### config.mk
export PLATFORM = asap7
export DESIGN_NAME = instr_fetch_unit
export DESIGN_NICKNAME = d
export VERILOG_FILES = /design/src/rtl/instr_fetch_unit.sv
export SDC_FILE = /design/constraint.sdc
export NUM_CORES = 1
export LEC_CHECK = 0
export BUFFER_PORTS_ARGS = -buffer_cell BUFx2_ASAP7_75t_R
export CAP_MARGIN = 20
export CORE_ASPECT_RATIO = 0.9
export CORE_UTILIZATION = 45
export CORNER = BC
export CTS_BUF_LIST = BUFx16f_ASAP7_75t_R
export CTS_CLUSTER_DIAMETER = 50
export DETAILED_ROUTE_END_ITERATION = 7
export HOLD_SLACK_MARGIN = 2.0
export PLACE_DENSITY_LB_ADDON = 0.3
export SETUP_SLACK_MARGIN = 5.0
export SYNTH_ARGS = -nofsm -noshare
export SYNTH_HDL_FRONTEND = slang
export SYNTH_SLANG_ARGS = --single-unit
### constraint.sdc
# times in ps, capacitances in fF
create_clock -name clock -period 191 [get_ports clock]
set_input_delay 9.55 -clock clock [delete_from_list [all_inputs] [get_ports clock]]
set_output_delay 9.55 -clock clock [all_outputs]
set_load 3 [all_outputs]
### src/rtl/instr_fetch_unit.sv
// instr_fetch_unit: PC owner and instruction register with valid/ready handoff, jump redirect and halt detection.
// Optional macro FETCH_COUNT_EN adds a saturating accepted-instruction counter port.
module instr_fetch_unit #(
  parameter int ADDR_W = 4,
  parameter int DATA_W = 8,
  parameter logic [ADDR_W-1:0] RESET_PC = '0,
  parameter logic [DATA_W-1:0] HALT_OPCODE = '1
) (
  input  logic              clock,
  input  logic              reset_n,
  output logic [ADDR_W-1:0] mem_address,
  input  logic [DATA_W-1:0] mem_data,
  input  logic              jump_en,
  input  logic [ADDR_W-1:0] jump_target,
  input  logic              ir_ready,
  output logic [DATA_W-1:0] ir_out,
  output logic [ADDR_W-1:0] ir_pc,
  output logic              ir_valid,
  output logic              halted
`ifdef FETCH_COUNT_EN
  ,
  output logic [15:0]       fetch_count
`endif
);
  localparam logic [1:0] PRIME = 2'd0;
  localparam logic [1:0] RUN = 2'd1;
  localparam logic [1:0] HALTED = 2'd2;
  logic [1:0] state_q, state_d;
  logic [ADDR_W-1:0] pc_q, pc_d, ir_pc_q, ir_pc_d;
  logic [DATA_W-1:0] ir_q, ir_d;
  logic valid_q, valid_d, halted_q, halted_d;
  always_comb begin
    state_d = state_q;
    pc_d = pc_q;
    ir_d = ir_q;
    ir_pc_d = ir_pc_q;
    valid_d = valid_q;
    halted_d = halted_q;
    case (state_q)
      PRIME: state_d = RUN;
      RUN:
        if (jump_en) begin
          pc_d = jump_target;
          valid_d = 1'b0;
        end else if (!valid_q || ir_ready) begin
          ir_d = mem_data;
          ir_pc_d = pc_q;
          valid_d = 1'b1;
          if (mem_data == HALT_OPCODE) begin
            state_d = HALTED;
            halted_d = 1'b1;
          end else begin
            pc_d = pc_q + 1'b1;
          end
        end
      HALTED:
        if (jump_en) begin
          pc_d = jump_target;
          valid_d = 1'b0;
          halted_d = 1'b0;
          state_d = RUN;
        end else if (ir_ready) begin
          valid_d = 1'b0;
        end
      default: state_d = PRIME;
    endcase
  end
  always_ff @(posedge clock or negedge reset_n) begin
    if (!reset_n) begin
      state_q <= PRIME;
      pc_q <= RESET_PC;
      ir_q <= '0;
      ir_pc_q <= '0;
      valid_q <= 1'b0;
      halted_q <= 1'b0;
    end else begin
      state_q <= state_d;
      pc_q <= pc_d;
      ir_q <= ir_d;
      ir_pc_q <= ir_pc_d;
      valid_q <= valid_d;
      halted_q <= halted_d;
    end
  end
  assign mem_address = pc_q;
  assign ir_out = ir_q;
  assign ir_pc = ir_pc_q;
  assign ir_valid = valid_q;
  assign halted = halted_q;
`ifdef FETCH_COUNT_EN
  logic [15:0] cnt_q, cnt_d;
  assign cnt_d = (valid_q && ir_ready && cnt_q != 16'hFFFF) ? cnt_q + 16'd1 : cnt_q;
  always_ff @(posedge clock or negedge reset_n) begin
    if (!reset_n) cnt_q <= '0;
    else cnt_q <= cnt_d;
  end
  assign fetch_count = cnt_q;
`endif
endmodule

==> impl_results.md, run 1 <==
- Status: complete, no violations
- Final period utilization: between 90% and 100%
- Synth cell types: 29
- Max_cap viols: 0
- Vias per cell: approximately 5.8
- Number of CTS-inserted buffers: 3
- CP Class: reg2reg
- Port Buf Inserts: 33
- Worst-margin pin slew: 65.65 ps
- Grt total ovfl: 0
- Antenna cells: 0
- Slew HR: around four fifths
- DIE WIDTH: 8.223 um
- Pwr dens: roughly 25,000 mW/mm2
- Crit-path leading delay family: simple AND/OR/NAND/NOR gates
- Setup tns final: 0 ps
- Iteration-0 DRC Markers: 56
- Synthesized area: 15.69 um2
- Crit end category: register
- Nets@finish: approximately 190
- Main flop type after synthesis: DFFASRHQNx1
- Syn Area/Cell: 0.1453 um2
- Clock root buffer: BUFx16f
- Startpoint types: register
- Wirelength per Cell: 1.416 um
- CTS tree: done
- Critical Path AT: just under 200 ps
- WP data required: 205 ps
- Placed Cells incl. Taps: 198
- CTS-repair resized insts: 0
- First-pass GRT wire length: 505 um
- Detailed placement HPWL: 221.9 um
- Buf+Inv Stages, Crit Path: 2
- Largest fanout on the critical path: 14
- Largest stage delay on the critical path: 49 ps
- DRT Pass-1 Iters: 2
- Area Overhead vs Synth: 37.27%
- Post-synth ARST share: 100.0%
- Synth warnings: 1
- Unrepaired setup endpoints after global routing: false
- Fraction of layout cells with a size suffix above 1: 42.53%
- #FFs+latches synth: 20
- Fmax: ~5.6 GHz
- Leakage: between 0.01 and 0.015 uW
- CP max-delay cell: DFFASRHQNx1
- Die Y: 7.601 um
- Peak supply drop: between 7 and 8 mV
- Clk pin slew, worst setup/hold paths: 8 ps
- Seq/Total Area, Yosys: 48.33%
- # rows: 20
- Critical Path, Cell by Cell: INVx2, OR2x6, OR3x1, BUFx3, NAND2x1, OA21x2
- Initial Util: 47.19%
- Max Slew Vio Count: 0
- I/O pin count: 34
- Largest cells by area after synthesis: DFFASRHQNx1, OA21x2, NAND2x1
- Post-route DRC violation count: 0
- CTS sink count: 20
- WHS: ~0.75 ps
- H-tree levels: 1
- Count leader, synth: INVx1
- Skew final: between 1 and 1.5 ps
- Yosys top cell area share: roughly half
- Largest net degree at the start of global routing: 21
- Final setup fails: 0
- Drt total wl: about 300 um
- Final Util: roughly two thirds
- Worst hold path type: in2async
- Die area: about 63 um2
- GR Util All Layers: 6.372%
- Routability Congestion: 0.5074
- CTS max path bufs: 2
- DR vias: 1,238
- Fin cells: roughly 210
- Final Hold Vio Count: 0
- Clock Latency Late Sink: 29 ps
- Synthesized instance count: 108
- Post-route ant nets: 0
- Most instantiated cells after synthesis: INVx1, DFFASRHQNx1, NAND2x1
- Vias in the first global route: 1,224
- Largest area contributor in the netlist: DFFASRHQNx1
- Final Critical Period: 178.8 ps
- Core Region: 33.24 um2
[worst register-to-register path, stage by stage (launching register included)]
cell         delay [ps]
DFFASRHQNx1          49
INVx2                14
OR2x6                24
OR3x1                24
BUFx3                24
NAND2x1              14
OA21x2               16
[cells by family (layout without fill, tap and decap cells)]
family | count (synthesis) | count (layout) | synth area share [%]
simple gates | 29 | 29 | 19.14
other cells | 1 | 20 | 0.2788
flops | 20 | 20 | 48.33
buf+inv | 28 | 75 | 11.34
compound gates | 30 | 30 | 20.91
[where the power goes]
| part | leakage (uW) | switching (uW) | internal (uW) | total (uW) |
|---|---|---|---|---|
| Clock | 0.000978 | 57.9 | 143 | 201 |
| Combinational | 0.00730 | 77.0 | 71.7 | 149 |
| Sequential | 0.00242 | 20.1 | 168 | 188 |
[metrics by stage]
stage          power, uW  area, um2  worst slack [ps]
2_1_floorplan      290.9      16.52             15.80
3_3_place_gp       331.5      19.61             16.25
3_5_place_dp       332.8      19.61             14.22
4_1_cts            540.9      21.45             11.06
5_1_grt            552.7      21.53             7.059
6_report           537.8      21.53             12.16
[repair_timing]
action | 4_1_cts | 5_1_grt
setup buffers | 0 | 1
hold endpoints to repair | 30 | 0
hold buffers | 12 | 0
setup endpoints to repair | 0 | 2
[cells in the final DEF, fill, tap and decap left out, types with 3 or more instances in the layout]
cell          n
AO21x1        6
AO32x1        3
NAND2x1      14
BUFx3         4
OA21x2       13
BUFx2        45
TIEHIx1      20
INVx1        21
DFFASRHQNx1  20
BUFx16f       3
OR4x1         3
[flip-flops by register name (all words and copies together) (netlist names)]
signal,flops
halted,1
ir_out,8
ir_pc,4
ir_valid,1
mem_address,4
state_q,2
[routing by layer]
layer | vias up | global-route usage [%] | wire, um
M7 | - | 0 | 0
M6 | 0 | 0 | 0
M5 | 0 | 3.766 | 22
M4 | 23 | 2.865 | 29
M3 | 72 | 12.02 | 139
M2 | 673 | 13.08 | 111
M1 | 470 | - | -
[final cells by class]
type	count	area, um2
Fill cell	200	11.71
Sequential cell	20	7.582
Multi-Input combinational cell	59	6.284
Timing Repair Buffer	49	3.630
Tap cell	40	1.166
Inverter	23	1.035
Clock buffer	3	0.9623
Tie cell	20	0.8748
[worst paths after layout]
kind,startpoint,endpoint,slack [ps],cells after the start
min in group clock,jump_target[1],mem_address[1]$_DFFE_PN0P_,5,4
min,reset_n,ir_pc[3]$_DFFE_PN0P_,0.8,2
min reg2reg,halted$_DFFE_PN0P_,halted$_DFFE_PN0P_,44,1
max in group asynchronous,reset_n,ir_out[7]$_DFFE_PN0P_,151,3
max,state_q[1]$_DFFE_PN0P_,ir_out[7]$_DFFE_PN0P_,12,6
max reg2reg,state_q[1]$_DFFE_PN0P_,ir_out[7]$_DFFE_PN0P_,12,6
No activity file was read; power rests on OpenSTA's default activity.
==> inputs of run 2 (changes only) <==
--- a/config.mk
+++ b/config.mk
@@ -5,6 +5,7 @@
 export SDC_FILE = /design/constraint.sdc
 export NUM_CORES = 1
 export LEC_CHECK = 0
+export ABC_AREA = 1
 export BUFFER_PORTS_ARGS = -buffer_cell BUFx2_ASAP7_75t_R
 export CAP_MARGIN = 20
 export CORE_ASPECT_RATIO = 0.9
==> run 2 against run 1 <==
  * Die area is 3.0% higher
  * Hold slack better by 4.1 ps
  * Total power decreased by 2.1%
  * Sequential power shrank 9%
  * Setup slack gained 0.73 ps
  * Fmax grew 0.41%
  * Area after synthesis rose by 4.1%
  * Core utilization grew 1.5 points
  * Largest power group unchanged
==> impl_results.md, run 2 <==
- Commonest cells after routing, fill and taps aside: BUFx2, INVx1, NOR2x1, DFFASRHQNx1, TIEHIx1
- Iteration-0 DRC Markers: 21
- Initial Util: 47.86%
- # rows: 20
- Seq/Total Area, Yosys: 46.43%
- Final period utilization: 93.25%
- Leakage: 0.01091 uW
- Number of CTS-inserted buffers: 3
- H-tree levels: 1
- Largest cells by area after synthesis: DFFASRHQNx1, NOR2x1, AO21x1
- Pwr dens: between 20,000 and 25,000 mW/mm2
- CP Class: reg2reg
- Final setup fails: 0
- Max_cap viols: 0
- Final Util: 66.32%
- DIE WIDTH: 8.349 um
- Vias per cell: 5.303
- First-pass GRT wire length: 506 um
- WP data required: a little over 200 ps
- Yosys top cell area share: 46.43%
- Int Pwr: 365.6 uW
- #FFs+latches synth: 20
- Final worst slack: 12.89 ps
- CTS tree: done
- Vias in the first global route: 1,114
- Syn Area/Cell: about 0.14 um2
- Largest fanout on the critical path: 8
- Clock root buffer: BUFx16f
- Most instantiated cells after synthesis: DFFASRHQNx1, INVx1, NOR2x1
- Antenna cells: 0
- Post-route ant nets: 0
- Wirelength per Cell: 1.351 um
- Unrepaired setup endpoints after global routing: false
- Detailed placement HPWL: 242.1 um
- Worst R2R End: mem_address[0]$_DFFE_PN0P_
- Drt total wl: 308 um
- DRT Pass-1 Iters: 2
- Slew HR: 84.86%
- CTS sink count: 20
- Synth cell types: 19
- Synth warnings: 1
- Post-synth ARST share: 100.0%
- Max FFs per register: 8
- Max Slew Vio Count: 0
- Largest area contributor in the netlist: DFFASRHQNx1
- Fraction of layout cells with a size suffix above 1: between 30% and 40%
- Final Hold Vio Count: 0
- Clock Latency Late Sink: 28 ps
- Post-Place Setup Slack: approximately 16 ps
- CTS-repair resized insts: 0
- Logic pwr share: 27.4%
- Most common cell after layout, fill and taps aside: BUFx2
- Largest net degree at the start of global routing: 26
- Status: complete, no violations
- Fmax: between 5 and 6 GHz
- Sw power: 160.7 uW
- Synthesized area: approximately 16 um2
- Clock network power share: about two fifths
- Post-route DRC violation count: 0
- WHS Endpoint: mem_address[2]$_DFFE_PN0P_
- Worst hold path type: in2reg
- HP Start: jump_target[2]
- CTS max path bufs: 2
- GR Util All Layers: 6.295%
- Reg power frac: 32.5%
- Die area: roughly 64 um2
- Area Overhead vs Synth: 38.57%
- Grt total ovfl: 0
- Die Y: 7.714 um
- Setup tns final: 0 ps
- Final Critical Period: 178.1 ps
- Number of fill cells in the layout: 185
- Port Buf Inserts: 33
- Clk pin slew, worst setup/hold paths: 8 ps
- Crit end category: register
- Peak supply drop: 7.604 mV
- R2R setup slack: about 13 ps
- Reg2reg path depth: 6
- I/O pin count: 34
- Switch share: 30.54%
- Worst-margin pin slew: 48.44 ps
- Routability Congestion: 0.4939
- Hold Crit Depth: 4
- Main flop type after synthesis: DFFASRHQNx1
- Core Region: 34.12 um2
- Synthesized instance count: 120
- Nets@finish: 205
- Critical Path AT: 191 ps
- FF-to-FF Start: state_q[0]$_DFFE_PN0P_
- Skew final: 1.570 ps
- Startpoint types: register
- DR vias: 1,209
## run 2: cell types whose count changed after synthesis, sizes merged, moves of 6 or more
cell	change
OA21	-9
NOR2	+22
AO21	+10
OAI21	+12
NAND2	-6
## run 2: cells by family after synthesis
family | Yosys count | share of synthesized area [%]
buffers and inverters | 25 | 7.857
AO/OA/AOI/OAI | 34 | 21.07
XOR/XNOR | 1 | 0.9821
other | 1 | 0.2679
AND/OR/NAND/NOR | 39 | 23.39
flip-flops | 20 | 46.43
## run 2: metal layers
metal  vias to the layer above  wire [um]  track usage [%]
M3                          62        149            12.46
M5                           0         20            3.018
M1                         488          -                -
M2                         634        109            13.54
M6                           0          0                0
M4                          25         28            2.030
M7                           -          0                0
## run 2: power by group through the flow
stage                     sequential, uW  clock [uW]  combinational, uW
after floorplan                      171           0               97.6
after global placement               173           0                137
after detailed placement             173           0                139
after CTS                            171         213                145
after global routing                 172         217                151
final                                171         211                144
## run 2: worst max-delay path by stage
stage,start,to,slack [ps],depth (start not counted)
floorplan,state_q[1]$_DFFE_PN0P_,ir_pc[2]$_DFFE_PN0P_,22,7
global placement,state_q[0]$_DFFE_PN0P_,mem_address[0]$_DFFE_PN0P_,18,6
detailed placement,state_q[0]$_DFFE_PN0P_,mem_address[0]$_DFFE_PN0P_,16,6
CTS,state_q[0]$_DFFE_PN0P_,mem_address[0]$_DFFE_PN0P_,14,6
global route,state_q[0]$_DFFE_PN0P_,mem_address[0]$_DFFE_PN0P_,8,6
finish,state_q[0]$_DFFE_PN0P_,mem_address[0]$_DFFE_PN0P_,13,6
## run 2: worst max-delay path, cell delays in order (launching register included)
cell and delay [ps]:
DFFASRHQNx1 56, INVx2 11, NOR2x2 15, NOR2x2 20, AOI21x1 22, NAND3x1 21, OAI21x1 15
## run 2: final cells by class
class                   instances  area, um2  area share [%]
multi-input cells              74      7.421           32.80
clock buffers                   3     0.9623           4.253
repair buffers                 47      3.499           15.46
tie cells                      20     0.8748           3.866
well taps                      40      1.166           5.155
clock inverters                 1    0.07290          0.3222
flip-flops and latches         20      7.582           33.51
inverters                      23      1.050           4.639
## run 2: metrics by stage
step                      total power (uW)  hold WS, ps  cells  instance area (um2)
after CTS                            528.8        4.079    228                22.63
final                                526.4        4.892    228                22.63
after global placement               309.8        19.31    211                20.65
after global routing                 539.6        3.863    228                22.63
after floorplan                      268.9       -7.354    139                17.16
after detailed placement             311.8        19.78    211                20.65
## run 2: timing repair
action / 4_1_cts / 5_1_grt
setup buffers: 0 / 0
hold buffers: 13 / 0
hold endpoints to repair: 30 / 0
